### src/rtl/alu_seq.sv
// Sequenced ALU: single-cycle add/sub/and/or, 32-step shift-add multiply.
// Define ALU_SEQ_FAST_MUL_EN to make multiply single-cycle (busy_o stays 0).
module alu_seq (
  input  logic        clk_i,
  input  logic        rst_i,
  input  logic        valid_i,
  input  logic [31:0] data1_i,
  input  logic [31:0] data2_i,
  input  logic [2:0]  ALU_Ctrl_i,
  output logic [31:0] data_o,
  output logic        zero_o,
  output logic        done_o,
  output logic        busy_o
);

  // state | meaning
  // IDLE  | accepting requests; single-cycle ops complete here
  // MUL   | iterative multiply running, one shift-add step per cycle
  typedef enum logic {IDLE, MUL} state_t;

  state_t      state_q, state_d;
  logic [31:0] data_q, data_d;
  logic        zero_q, zero_d;
  logic        done_q, done_d;
  logic        busy_q, busy_d;
  logic [5:0]  cnt_q, cnt_d;
  logic [31:0] acc_q, acc_d;
  logic [31:0] mcand_q, mcand_d;
  logic [31:0] mplr_q, mplr_d;

  logic [31:0] quick_res;
  logic [31:0] step_acc;

  always_comb begin
    quick_res = 32'd0;
    case (ALU_Ctrl_i)
      3'b000:  quick_res = data1_i + data2_i;
      3'b010:  quick_res = data1_i - data2_i;
      3'b100:  quick_res = data1_i & data2_i;
      3'b101:  quick_res = data1_i | data2_i;
`ifdef ALU_SEQ_FAST_MUL_EN
      3'b111:  quick_res = data1_i * data2_i;
`endif
      default: quick_res = 32'd0;
    endcase
  end

  // Only the low word is kept, so the multiplicand can be truncated as it shifts.
  assign step_acc = acc_q + (mplr_q[0] ? mcand_q : 32'd0);

  always_comb begin
    state_d = state_q;
    data_d  = data_q;
    zero_d  = zero_q;
    done_d  = 1'b0;
    busy_d  = busy_q;
    cnt_d   = cnt_q;
    acc_d   = acc_q;
    mcand_d = mcand_q;
    mplr_d  = mplr_q;
    case (state_q)
      IDLE: begin
        if (valid_i) begin
`ifndef ALU_SEQ_FAST_MUL_EN
          if (ALU_Ctrl_i == 3'b111) begin
            mcand_d = data1_i;
            mplr_d  = data2_i;
            acc_d   = 32'd0;
            cnt_d   = 6'd32;
            busy_d  = 1'b1;
            state_d = MUL;
          end else
`endif
          begin
            data_d = quick_res;
            zero_d = (quick_res == 32'd0);
            done_d = 1'b1;
          end
        end
      end
      MUL: begin
        acc_d   = step_acc;
        mcand_d = mcand_q << 1;
        mplr_d  = mplr_q >> 1;
        cnt_d   = cnt_q - 6'd1;
        if (cnt_q == 6'd1) begin
          data_d  = step_acc;
          zero_d  = (step_acc == 32'd0);
          done_d  = 1'b1;
          busy_d  = 1'b0;
          state_d = IDLE;
        end
      end
      default: state_d = IDLE;
    endcase
  end

  always_ff @(posedge clk_i) begin
    if (!rst_i) begin
      state_q <= IDLE;
      data_q  <= 32'd0;
      zero_q  <= 1'b1;
      done_q  <= 1'b0;
      busy_q  <= 1'b0;
      cnt_q   <= 6'd0;
      acc_q   <= 32'd0;
      mcand_q <= 32'd0;
      mplr_q  <= 32'd0;
    end else begin
      state_q <= state_d;
      data_q  <= data_d;
      zero_q  <= zero_d;
      done_q  <= done_d;
      busy_q  <= busy_d;
      cnt_q   <= cnt_d;
      acc_q   <= acc_d;
      mcand_q <= mcand_d;
      mplr_q  <= mplr_d;
    end
  end

  assign data_o = data_q;
  assign zero_o = zero_q;
  assign done_o = done_q;
  assign busy_o = busy_q;

endmodule

### config.mk
export PLATFORM = asap7
export DESIGN_NAME = alu_seq
export DESIGN_NICKNAME = d
export VERILOG_FILES = /design/src/rtl/alu_seq.sv
export SDC_FILE = /design/constraint.sdc
export NUM_CORES = 1
export LEC_CHECK = 0
export ABC_AREA = 1
export CORE_MARGIN = 1
export CORE_UTILIZATION = 45
export CORNER = BC
export CTS_BUF_LIST = BUFx8_ASAP7_75t_R BUFx16f_ASAP7_75t_R
export CTS_CLUSTER_SIZE = 12
export DETAILED_ROUTE_END_ITERATION = 16
export DONT_BUFFER_PORTS = 1
export PLACE_DENSITY = 0.64
export REMOVE_ABC_BUFFERS = 1
export SETUP_SLACK_MARGIN = 15.0
export SLEW_MARGIN = 30
export SYNTH_ARGS = -nofsm -noshare
export SYNTH_HDL_FRONTEND = slang
export SYNTH_SLANG_ARGS = --single-unit
### constraint.sdc
# times in ps, capacitances in fF
create_clock -name clk_i -period 1080 [get_ports clk_i]
set_input_delay 216 -clock clk_i [delete_from_list [all_inputs] [get_ports clk_i]]
set_output_delay 216 -clock clk_i [all_outputs]
set_load 10 [all_outputs]
==> reports/qor.txt, run 1 <==
clock latency at the later pin of the worst-skew pair = 63 ps
Synth Flop Type = DFFHQNx1
Seq/Total Area, Yosys = 0.185
Static Leak = 147 nW
CP Depth = 20
routability cong. = 0.588
Crit-path slowest cell = NAND2x2
post-synthesis adder-cell area fraction = 0.00308
Resized Gates After CTS = 0
Ys Warns = 1
post-synthesis compound-gate area fraction = 0.343
cell count after synthesis = 2025
vias in the first global route = 15038
fin crit period = 627 ps
CP Max Fanout = 35
critical path buffer and inverter count = 2
Net Sw Power = 230 uW
CP startpoint = ALU_Ctrl_i[0]
#FFs+latches synth = 138
Worst path max stage delay = 84 ps
Total Routed Length = 5260 um
Pwr Density = 3060 nW/um2
NumNets Final = 2023
Comb pwr share = 0.280
FFs w/ async S/R, synth = 0
DRC viols = 0
Worst Skew = 7.56 ps
Reg power frac = 0.301
RSZ-0062 raised after global routing = no
first-pass GRT wire length = 8110 um
Slew @ Worst Pin = 200 ps
Post-CTS Setup Bufs = 0
Worst Path Required = 1135 ps
routed vias = 16530
Slew Limit Headroom = 0.376
largest net degree at the start of global routing = 93
CTS tree = done
ratio of cells with drive above 1 in the final layout = 0.210
Clock power frac = 0.419
Cell Chain, Critical Path = NOR2x1, BUFx3, NAND2x2, OAI21x1, NAND3x1, NOR2x1, OAI21x1, NAND2x1, NOR2x2, INVx1, OAI21x1, NOR2x1, NAND2x1, XOR2x2, OAI21x1, NOR3x1, NAND2x1, NOR2x1, NAND3x1, AOI21x1
Rows = 81
XOR/XNOR Fraction of Synth Area = 0.0532
DIE WIDTH = 24.0 um
hold-fix buffers at CTS = 0
commonest non-fill, non-tap cells in the layout = INVx1, NOR2x1, NAND2x1
Core Area = 479 um2
reg2reg path depth = 17
final setup violation count = 0
Max H-tree Level = 4
Internal = 457 uW
starting density of the core = 0.454
Final ANT Viol Nets = 0
1st-iter DRT viols = 232
TNS Setup = 0 ps
clock slew at reported path FFs = 10 ps
# IOs = 105
worst vdd ir = 1630 uV
crit path launch type = input pin
simple-gate share of the synthesized area = 0.314
launch point of the worst reg-to-reg path = mplr_q[0]$_SDFFE_PN0P_
Final Max Slew Viols = 0
routed len/inst = 2.48 um
Synth cell types = 35
drt first pass iters = 4
Fin. Hold Viols = 0
worst slack, placed = 394 ps
Clock Root Buffer = BUFx8
crit end category = flip-flop
Tightest Hold Check Type = reg -> reg
max_cap viols = 0
min-delay src = data_o[16]$_SDFFE_PN0P_
antenna cells = 0
Top Family by Delay on Critical Path = simple AND/OR/NAND/NOR gates
Sinks on Clock Net = 138
Vias/cell = 7.78
total global-route track usage = 0.111
Switching Share = 0.335
Area Overhead vs Synth = 3.11%
period utilisation layout = 0.581
mean post-synth cell area = 0.108 um2
Port Buffers = 0
Die Area = 576 um2
mapped cell area = 218 um2
setup ws final = 453 ps
outcome = finished clean
grt total ovfl = 0
hold path depth = 1
Clock Tree Buf Depth = 2
worst path arrival time = 682 ps
largest family of logic cells by synthesized area = compound AO/OA/AOI/OAI gates
commonest non-fill, non-tap cell in the layout = INVx1
Vert. Die Dim = 24.0 um
DP Wirelength = 4090 um
fmax = 1590 MHz
CTS Buf Count = 17
Setup CP Type = in -> reg
[kinds of logic (layout without fill, tap and decap cells)]
family                     Yosys count  after routing
xor gates and xnor gates            72             72
DFF                                138            138
buffers and inverters              421            359
AOI/OAI and AO/OA                  678            678
and+or+nand+nor                    712            712
adders and majority gates            4              4
[area by class of cell]
class / instances / area, um2
flip-flops and latches: 138 / 40.2
fillers: 2527 / 255
inverters: 313 / 13.9
repair buffers: 15 / 2.60
multi-input cells: 1466 / 155
clock inverters: 9 / 1.04
well taps: 162 / 4.72
clock buffers: 22 / 6.77
[sequential cells by signal, summed over array words and instances, names as in the netlist]
name	count
mcand_q	32
busy_o	1
data_o	32
acc_q	32
zero_o	1
mplr_q	32
done_o	1
state_q	1
cnt_q	6
[worst paths after layout]
| check | endpoint | slack, ps |
|---|---|---|
| hold reg to reg | data_o[16]$_SDFFE_PN0P_ | 40 |
| setup / recovery | zero_o$_SDFFE_PN1P_ | 453 |
| setup reg to reg | data_o[30]$_SDFFE_PN0P_ | 607 |
| hold / removal | data_o[16]$_SDFFE_PN0P_ | 40 |
[per-stage QoR]
step	cells	cell area [um2]	total power, mW	hold WS (ps)	util
5_1_grt	2125	225	0.706	42.8	0.468
4_1_cts	2119	223	0.689	40.9	0.465
2_1_floorplan	1917	209	0.384	39.1	-
3_3_place_gp	2086	215	0.401	40.6	0.448
6_report	2125	225	0.687	40.5	0.468
3_5_place_dp	2088	215	0.403	40.7	0.449
[per-layer routing]
metal / routed length (um) / GRT usage / vias to the layer above
M1: - / - / 6486
M2: 2030 / 0.259 / 9041
M3: 2480 / 0.217 / 874
M4: 537 / 0.0313 / 129
M5: 217 / 0.0335 / 0
M6: 0 / 0 / 0
M7: 0 / 0 / -
[cell usage after synthesis, drive strengths merged (36+ instances only)]
master,n,share of area
INV,313,0.064
BUF,108,0.039
AO21,138,0.055
AND2,98,0.039
OAI21,129,0.069
OA21,111,0.052
AO32,45,0.024
NOR2,243,0.10
AOI21,191,0.10
NAND2,224,0.095
XOR2,57,0.042
NAND3,36,0.027
DFFHQN,138,0.18
AND3,60,0.024
[power groups by stage]
| stage | logic [mW] | registers, mW | clock network (mW) |
|---|---|---|---|
| 5_1_grt | 0.201 | 0.207 | 0.298 |
| 2_1_floorplan | 0.171 | 0.212 | 0 |
| 4_1_cts | 0.190 | 0.207 | 0.292 |
| 3_5_place_dp | 0.190 | 0.212 | 0 |
| 3_3_place_gp | 0.189 | 0.212 | 0 |
| 6_report | 0.192 | 0.207 | 0.288 |
[worst register-to-register path, stage delays in order, from the launching register on]
cell and delay [ps]:
DFFHQNx1 93, INVx1 54, BUFx10 30, AND3x1 25
INVx1 13, FAx1 26, AND3x1 23, AO21x1 21
AO21x1 25, AO21x1 25, NAND2x1 10, OAI21x1 15
AOI21x1 14, OA21x2 20, XOR2x2 20, OR2x2 20
OA21x2 16, AOI21x1 9
Note: power is estimated with default switching activity, not from simulation.
==> run 2, diff against run 1 <==
--- a/config.mk
+++ b/config.mk
@@ -5,7 +5,7 @@
 export SDC_FILE = /design/constraint.sdc
 export NUM_CORES = 1
 export LEC_CHECK = 0
-export ABC_AREA = 1
+export ABC_AREA = 0
 export CORE_MARGIN = 1
 export CORE_UTILIZATION = 45
 export CORNER = BC
@@ -13,7 +13,7 @@
 export CTS_CLUSTER_SIZE = 12
 export DETAILED_ROUTE_END_ITERATION = 16
 export DONT_BUFFER_PORTS = 1
-export PLACE_DENSITY = 0.64
+export PLACE_DENSITY = 0.66
 export REMOVE_ABC_BUFFERS = 1
 export SETUP_SLACK_MARGIN = 15.0
 export SLEW_MARGIN = 30
==> constraint.sdc (replaced) <==
# times in ps, capacitances in fF
create_clock -name clk_i -period 540 [get_ports clk_i]
set_input_delay 108 -clock clk_i [delete_from_list [all_inputs] [get_ports clk_i]]
set_output_delay 108 -clock clk_i [all_outputs]
set_load 10 [all_outputs]
==> run 2 against run 1 <==
Net effect:
- synthesized area decreased by 8.0%
- cell count is 18% lower
- via count is 4.1% lower
- total power rose by 91%
- die area decreased by 7.4%
- synthesized cell count shrank 18%
- flip-flop and latch count stayed put
- setup slack worse by 400 ps
- non-clock buffer count increased by 9
- utilization shrank 0.29 points
- hold slack improved by 0.24 ps
- critical path depth is 4 lower
==> reports/qor.txt, run 2 <==
crit path launch type = input pin (unchanged)
Seq/Total Area, Yosys = 0.201 (was 0.185)
top cells by area, synth = DFFHQNx1, XNOR2x2, NOR2x1 (was DFFHQNx1, AOI21x1, NOR2x1)
grt total ovfl = 0 (unchanged)
Worst Path Required = 588 ps (was 1135 ps)
DIE WIDTH = 23.1 um (was 24.0 um)
Slew Limit Headroom = 0.364 (was 0.376)
mean post-synth cell area = 0.121 um2 (was 0.108 um2)
antenna cells = 0 (unchanged)
CTS Buf Count = 17 (unchanged)
total global-route track usage = 0.113 (was 0.111)
count leader, synth = NOR2x1 (was INVx1)
drt first pass iters = 4 (unchanged)
Vert. Die Dim = 23.1 um (was 24.0 um)
Area after DPL = 196 um2 (was 215 um2)
clock latency at the later pin of the worst-skew pair = 62 ps (was 63 ps)
hold-fix buffers at CTS = 0 (unchanged)
Final Cell Area = 204 um2 (was 225 um2)
final setup violation count = 0 (unchanged)
Core Area = 438 um2 (was 479 um2)
Resized Gates After CTS = 0 (unchanged)
Ys Warns = 1 (unchanged)
Rows = 77 (was 81)
ratio of cells with drive above 1 in the final layout = 0.409 (was 0.210)
Post-CTS Setup Bufs = 0 (unchanged)
cell count after synthesis = 1655 (was 2025)
launch point of the worst reg-to-reg path = mplr_q[0]$_SDFFE_PN0P_ (unchanged)
FFs w/ async S/R, synth = 0 (unchanged)
Vias/cell = 9.14 (was 7.78)
Pwr Density = 6440 nW/um2 (was 3060 nW/um2)
Tightest Hold Check Type = reg -> reg (unchanged)
period utilisation layout = 0.907
clock slew at reported path FFs = 10 ps (about the same)
min-delay src = data_o[25]$_SDFFE_PN0P_ (was data_o[16]$_SDFFE_PN0P_)
routed vias = 15854 (was 16530)
Crit-path slowest cell = OR5x1 (was NAND2x2)
NumNets Final = 1639 (was 2023)
largest area contributor in the netlist = DFFHQNx1 (unchanged)
starting density of the core = 0.458 (was 0.454)
mapped cell area = 200 um2 (was 218 um2)
commonest non-fill, non-tap cell in the layout = NOR2x1 (was INVx1)
DRC viols = 0 (unchanged)
Sinks on Clock Net = 138 (unchanged)
Clock Tree Buf Depth = 2 (unchanged)
Die Area = 534 um2 (was 576 um2)
total power = 1.31 mW (was 687 uW)
first-pass GRT wire length = 7640 um (was 8110 um)
Worst path max stage delay = 36 ps (was 84 ps)
setup ws final = 50.1 ps (was 453 ps)
vias in the first global route = 13713 (was 15038)
TNS Setup = 0 ps (unchanged)
Layout fillers = 2165 (was 2527)
most frequent CP cell = OR4x1
worst slack, placed = -2.87 ps (was 394 ps)
routability cong. = 0.631 (was 0.588)
Slew @ Worst Pin = 204 ps (was 200 ps)
Post-synth top cells = NOR2x1, DFFHQNx1, INVx1 (was INVx1, NOR2x1, NAND2x1)
fin crit period = 490 ps
crit end category = flip-flop (unchanged)
largest net degree at the start of global routing = 104 (was 93)
Setup CP Type = in -> reg (unchanged)
Static Leak = 139 nW (was 147 nW)
Reg2Reg Setup Slack = 55 ps (was 607 ps)
worst path arrival time = 538 ps (was 682 ps)
Cell Chain, Critical Path = OR2x2, OA211x2, OR2x2, FAx1, AO22x1, AO22x1, AO32x1, XOR2x2, AO32x1, OR4x1, OR4x1, OR5x1, OR5x1, OR4x1, NOR3x1, OA31x2 (was NOR2x1, BUFx3, NAND2x2, OAI21x1, NAND3x1, NOR2x1, OAI21x1, NAND2x1, NOR2x2, INVx1, OAI21x1, NOR2x1, NAND2x1, XOR2x2, OAI21x1, NOR3x1, NAND2x1, NOR2x1, NAND3x1, AOI21x1)
Clock Root Buffer = BUFx8 (unchanged)
Final Max Slew Viols = 0 (unchanged)
routed len/inst = 2.97 um (was 2.48 um)
max_cap viols = 0 (unchanged)
Worst Skew = 4.95 ps (was 7.56 ps)
Max H-tree Level = 4 (unchanged)
Final ANT Viol Nets = 0 (unchanged)
area share of the largest cell type after synthesis = 0.201 (was 0.185)
CP Max Fanout = 32 (was 35)
Synth Flop Type = DFFHQNx1 (unchanged)
RSZ-0062 raised after global routing = no (unchanged)
Fin. Hold Viols = 0 (unchanged)
1st-iter DRT viols = 451 (was 232)
outcome = finished clean (unchanged)
Total Routed Length = 5140 um (was 5260 um)
Port Buffers = 0 (unchanged)
Synth cell types = 52 (was 35)
commonest non-fill, non-tap cells in the layout = NOR2x1, INVx1, DFFHQNx1 (was INVx1, NOR2x1, NAND2x1)
CP startpoint = ALU_Ctrl_i[2] (was ALU_Ctrl_i[0])
CTS tree = done (unchanged)
fmax = 2040 MHz
Area Overhead vs Synth = 1.76% (was 3.11%)
worst vdd ir = 3710 uV (was 1630 uV)
# IOs = 105 (unchanged)
#FFs+latches synth = 138 (unchanged)
DP Wirelength = 3770 um (was 4090 um)
==> run 2: layout make-up <==
cell class,instances,area (um2),area share
Sequential cell,138,40.3,0.198
Inverter,136,5.96,0.0293
Timing Repair Buffer,24,2.97,0.0146
Clock buffer,20,6.27,0.0308
Multi-Input combinational cell,1250,143,0.702
Tap cell,154,4.49,0.0220
Clock inverter,12,0.802,0.00393
==> run 2: kinds of logic after synthesis <==
logic type,synth area share
AND/OR/NAND/NOR,0.266
flip-flops,0.201
XOR/XNOR,0.100
adder cells (fa/ha/maj),0.0440
AO/OA/AOI/OAI,0.304
buffers and inverters,0.0857
==> run 2: power by group <==
| group | internal (mW) | switching, mW | total, mW | leakage [nW] |
|---|---|---|---|---|
| Combinational | 0.172 | 0.188 | 0.361 | 109 |
| Sequential | 0.406 | 0.0101 | 0.416 | 22.7 |
| Clock | 0.342 | 0.194 | 0.536 | 6.85 |
| Total | 0.920 | 0.392 | 1.31 | 139 |
==> run 2: stage by stage <==
step	instances	util	hold slack, ps
global route	1734	0.466	42.5
finish	1734	0.466	40.7
CTS	1732	0.464	41.4
global placement	1700	0.448	40.5
detailed placement	1700	0.448	40.8
floorplan	1524	-	39.1
==> run 2: path summary, 6_finish.rpt <==
check,to,cells past startpoint
min reg2reg,data_o[25]$_SDFFE_PN0P_,1
max reg2reg,zero_o$_SDFFE_PN1P_,14
min,data_o[25]$_SDFFE_PN0P_,1
max,zero_o$_SDFFE_PN1P_,16
==> run 2: worst max-delay path: cells and delay by family <==
family,cells,cell delay [ps]
compound gates,6,148
xor+xnor,1,25
fa+ha+maj,1,23
simple gates,8,218
==> run 2: per-layer routing <==
layer / global-route usage / wire (um)
M6: 0 / 0
M2: 0.264 / 1930
M5: 0.0275 / 167
M7: 0 / 0
M4: 0.0387 / 617
M3: 0.222 / 2420
==> run 3, diff against run 2 <==
--- a/config.mk
+++ b/config.mk
@@ -13,7 +13,7 @@
 export CTS_CLUSTER_SIZE = 12
 export DETAILED_ROUTE_END_ITERATION = 16
 export DONT_BUFFER_PORTS = 1
-export PLACE_DENSITY = 0.66
+export PLACE_DENSITY = 0.62
 export REMOVE_ABC_BUFFERS = 1
 export SETUP_SLACK_MARGIN = 15.0
 export SLEW_MARGIN = 30
==> run 3 against run 2 <==
Net effect:
- design area decreased by 0.46%
- first-iteration DRC count up 18%
- total power shrank 1.6%
- combinational power about the same
- critical path depth unchanged
- wire length is 2.8% higher
- flip-flop and latch count stayed put
- die area did not move
- utilization down 0.21 points
- global-route usage increased by 0.37 points
- critical path type unchanged
- critical endpoint unchanged
- largest power group unchanged
==> reports/qor.txt, run 3 (same netlist as run 2, synthesis figures left out) <==
Die Area = 534 um2 (unchanged)
Switching Share = 0.298 (was 0.299)
NumNets Final = 1633 (was 1639)
Layout fillers = 2212 (was 2165)
Tightest Hold Check Type = reg -> reg (unchanged)
commonest non-fill, non-tap cell in the layout = NOR2x1 (unchanged)
Area Overhead vs Synth = 1.30% (was 1.76%)
register area = 40.3 um2 (unchanged)
CTS Buf Count = 17 (unchanged)
Core Area = 438 um2 (unchanged)
final setup violation count = 0 (unchanged)
total power = 1.29 mW (was 1.31 mW)
Rows = 77 (unchanged)
Clock Tree Buf Depth = 2 (unchanged)
hold-fix buffers at CTS = 0 (unchanged)
largest net degree at the start of global routing = 94 (was 104)
Cell Chain, Critical Path = NOR2x1, BUFx6f, NAND2x1, BUFx6f, AND3x1, NOR2x1, AO32x1, XOR2x2, AO32x1, OR4x1, OR4x1, OR5x1, OR5x1, OR4x1, NOR3x1, OA31x2 (was OR2x2, OA211x2, OR2x2, FAx1, AO22x1, AO22x1, AO32x1, XOR2x2, AO32x1, OR4x1, OR4x1, OR5x1, OR5x1, OR4x1, NOR3x1, OA31x2)
DRC viols = 0 (unchanged)
total global-route track usage = 0.117 (was 0.113)
DIE WIDTH = 23.1 um (unchanged)
clock slew at reported path FFs = 10 ps (about the same)
Net Sw Power = 384 uW (was 392 uW)
period utilisation layout = 0.937 (was 0.907)
Crit-path slowest cell = OR5x1 (unchanged)
Post-CTS Setup Bufs = 0 (unchanged)
Resized Gates After CTS = 0 (unchanged)
Final Max Slew Viols = 0 (unchanged)
Final ANT Viol Nets = 0 (unchanged)
max_cap viols = 0 (unchanged)
grt total ovfl = 0 (unchanged)
Clock power frac = 0.400 (was 0.408)
antenna cells = 0 (unchanged)
drt first pass iters = 5 (was 4)
Comb pwr share = 0.277 (was 0.275)
fin crit period = 506 ps (was 490 ps)
# IOs = 105 (unchanged)
crit end category = flip-flop (unchanged)
Slew @ Worst Pin = 186 ps (was 204 ps)
Sinks on Clock Net = 138 (unchanged)
Static Leak = 138 nW (was 139 nW)
Top Family by Delay on Critical Path = simple AND/OR/NAND/NOR gates (unchanged)
CP Max Fanout = 63 (was 32)
commonest non-fill, non-tap cells in the layout = NOR2x1, INVx1, DFFHQNx1 (unchanged)
DP Wirelength = 3860 um (was 3770 um)
crit path launch type = input pin (unchanged)
1st-iter DRT viols = 530 (was 451)
Port Buffers = 0 (unchanged)
Pwr Density = 6370 nW/um2 (was 6440 nW/um2)
fmax = 1980 MHz (was 2040 MHz)
Worst path max stage delay = 35 ps (was 36 ps)
multi-input combinational cell area = 143 um2 (unchanged)
Worst Skew = 5.94 ps (was 4.95 ps)
Worst Path Required = 588 ps (about the same)
worst path arrival time = 554 ps (was 538 ps)
RSZ-0062 raised after global routing = no (unchanged)
starting density of the core = 0.458 (unchanged)
vias in the first global route = 13706 (was 13713)
CTS tree = done (unchanged)
Max H-tree Level = 4 (unchanged)
routability cong. = 0.595 (was 0.631)
Reg power frac = 0.323 (was 0.317)
Vert. Die Dim = 23.1 um (unchanged)
Slew Limit Headroom = 0.419 (was 0.364)
Total Routed Length = 5290 um (was 5140 um)
Setup CP Type = in -> reg (unchanged)
critical path buffer and inverter count = 2 (was 0)
clock latency at the later pin of the worst-skew pair = 62 ps (about the same)
most frequent CP cell = OR4x1 (unchanged)
Fin. Hold Viols = 0 (unchanged)
Vias/cell = 9.17 (was 9.14)
routed vias = 15852 (was 15854)
outcome = finished clean (unchanged)
worst vdd ir = 3500 uV (was 3710 uV)
TNS Setup = 0 ps (unchanged)
Internal = 907 uW (was 920 uW)
routed len/inst = 3.06 um (was 2.97 um)
first-pass GRT wire length = 7850 um (was 7640 um)
Clock Root Buffer = BUFx8 (unchanged)
ratio of cells with drive above 1 in the final layout = 0.405 (was 0.409)
## run 3: cell count changes in the layout (fill, tap and decap cells not counted), sizes merged
cell,before,now
BUF,44,39
INV,148,147
## run 3: worst reg2reg max path: cells and delay by family (launching register included)
| kind | cells | stage delay [ps] |
|---|---|---|
| AND/OR/NAND/NOR | 8 | 162 |
| buffers and inverters | 2 | 92 |
| flip-flops | 1 | 62 |
| XOR/XNOR | 2 | 49 |
| AO/OA/AOI/OAI | 4 | 95 |
## run 3: power groups by stage
stage	clock (mW)	combinational (mW)	sequential [mW]
2_1_floorplan	0	0.315	0.430
3_3_place_gp	0	0.354	0.428
3_5_place_dp	0	0.355	0.428
4_1_cts	0.522	0.356	0.417
5_1_grt	0.534	0.369	0.418
6_report	0.517	0.358	0.417
## run 3: worst paths after layout
path / to / cells after the start / from / slack (ps)
max reg2reg: zero_o$_SDFFE_PN1P_ / 16 / mplr_q[0]$_SDFFE_PN0P_ / 69
min reg2reg: data_o[25]$_SDFFE_PN0P_ / 1 / data_o[25]$_SDFFE_PN0P_ / 40
min: data_o[25]$_SDFFE_PN0P_ / 1 / data_o[25]$_SDFFE_PN0P_ / 40
max: zero_o$_SDFFE_PN1P_ / 16 / ALU_Ctrl_i[0] / 34
## run 3: area by class of cell
cell class                 instances  share of cell area
clock buffer                      21              0.0303
clock inverter                    11             0.00309
inverter                         136              0.0294
multi-input combinational       1250               0.705
sequential                       138               0.199
tap                              154              0.0221
timing repair buffer              18              0.0115
## run 3: metrics by stage
step	hold slack, ps	instance area (um2)	instances	setup slack (ps)	utilization
finish	40.4	203	1728	34.2	0.463
floorplan	39.1	189	1524	-107	-
CTS	40.9	202	1726	71.6	0.462
detailed placement	40.3	196	1694	7.93	0.447
global placement	40.2	196	1694	7.39	0.447
global route	42.2	203	1728	37.7	0.463
## run 3: routing by layer
layer  GRT usage  wire length, um  share of wire
M3         0.225             2460           0.47
M7             0                0              0
M5        0.0287              169          0.032
M2         0.273             2020           0.38
M4        0.0452              633           0.12
M6             0                2        0.00038
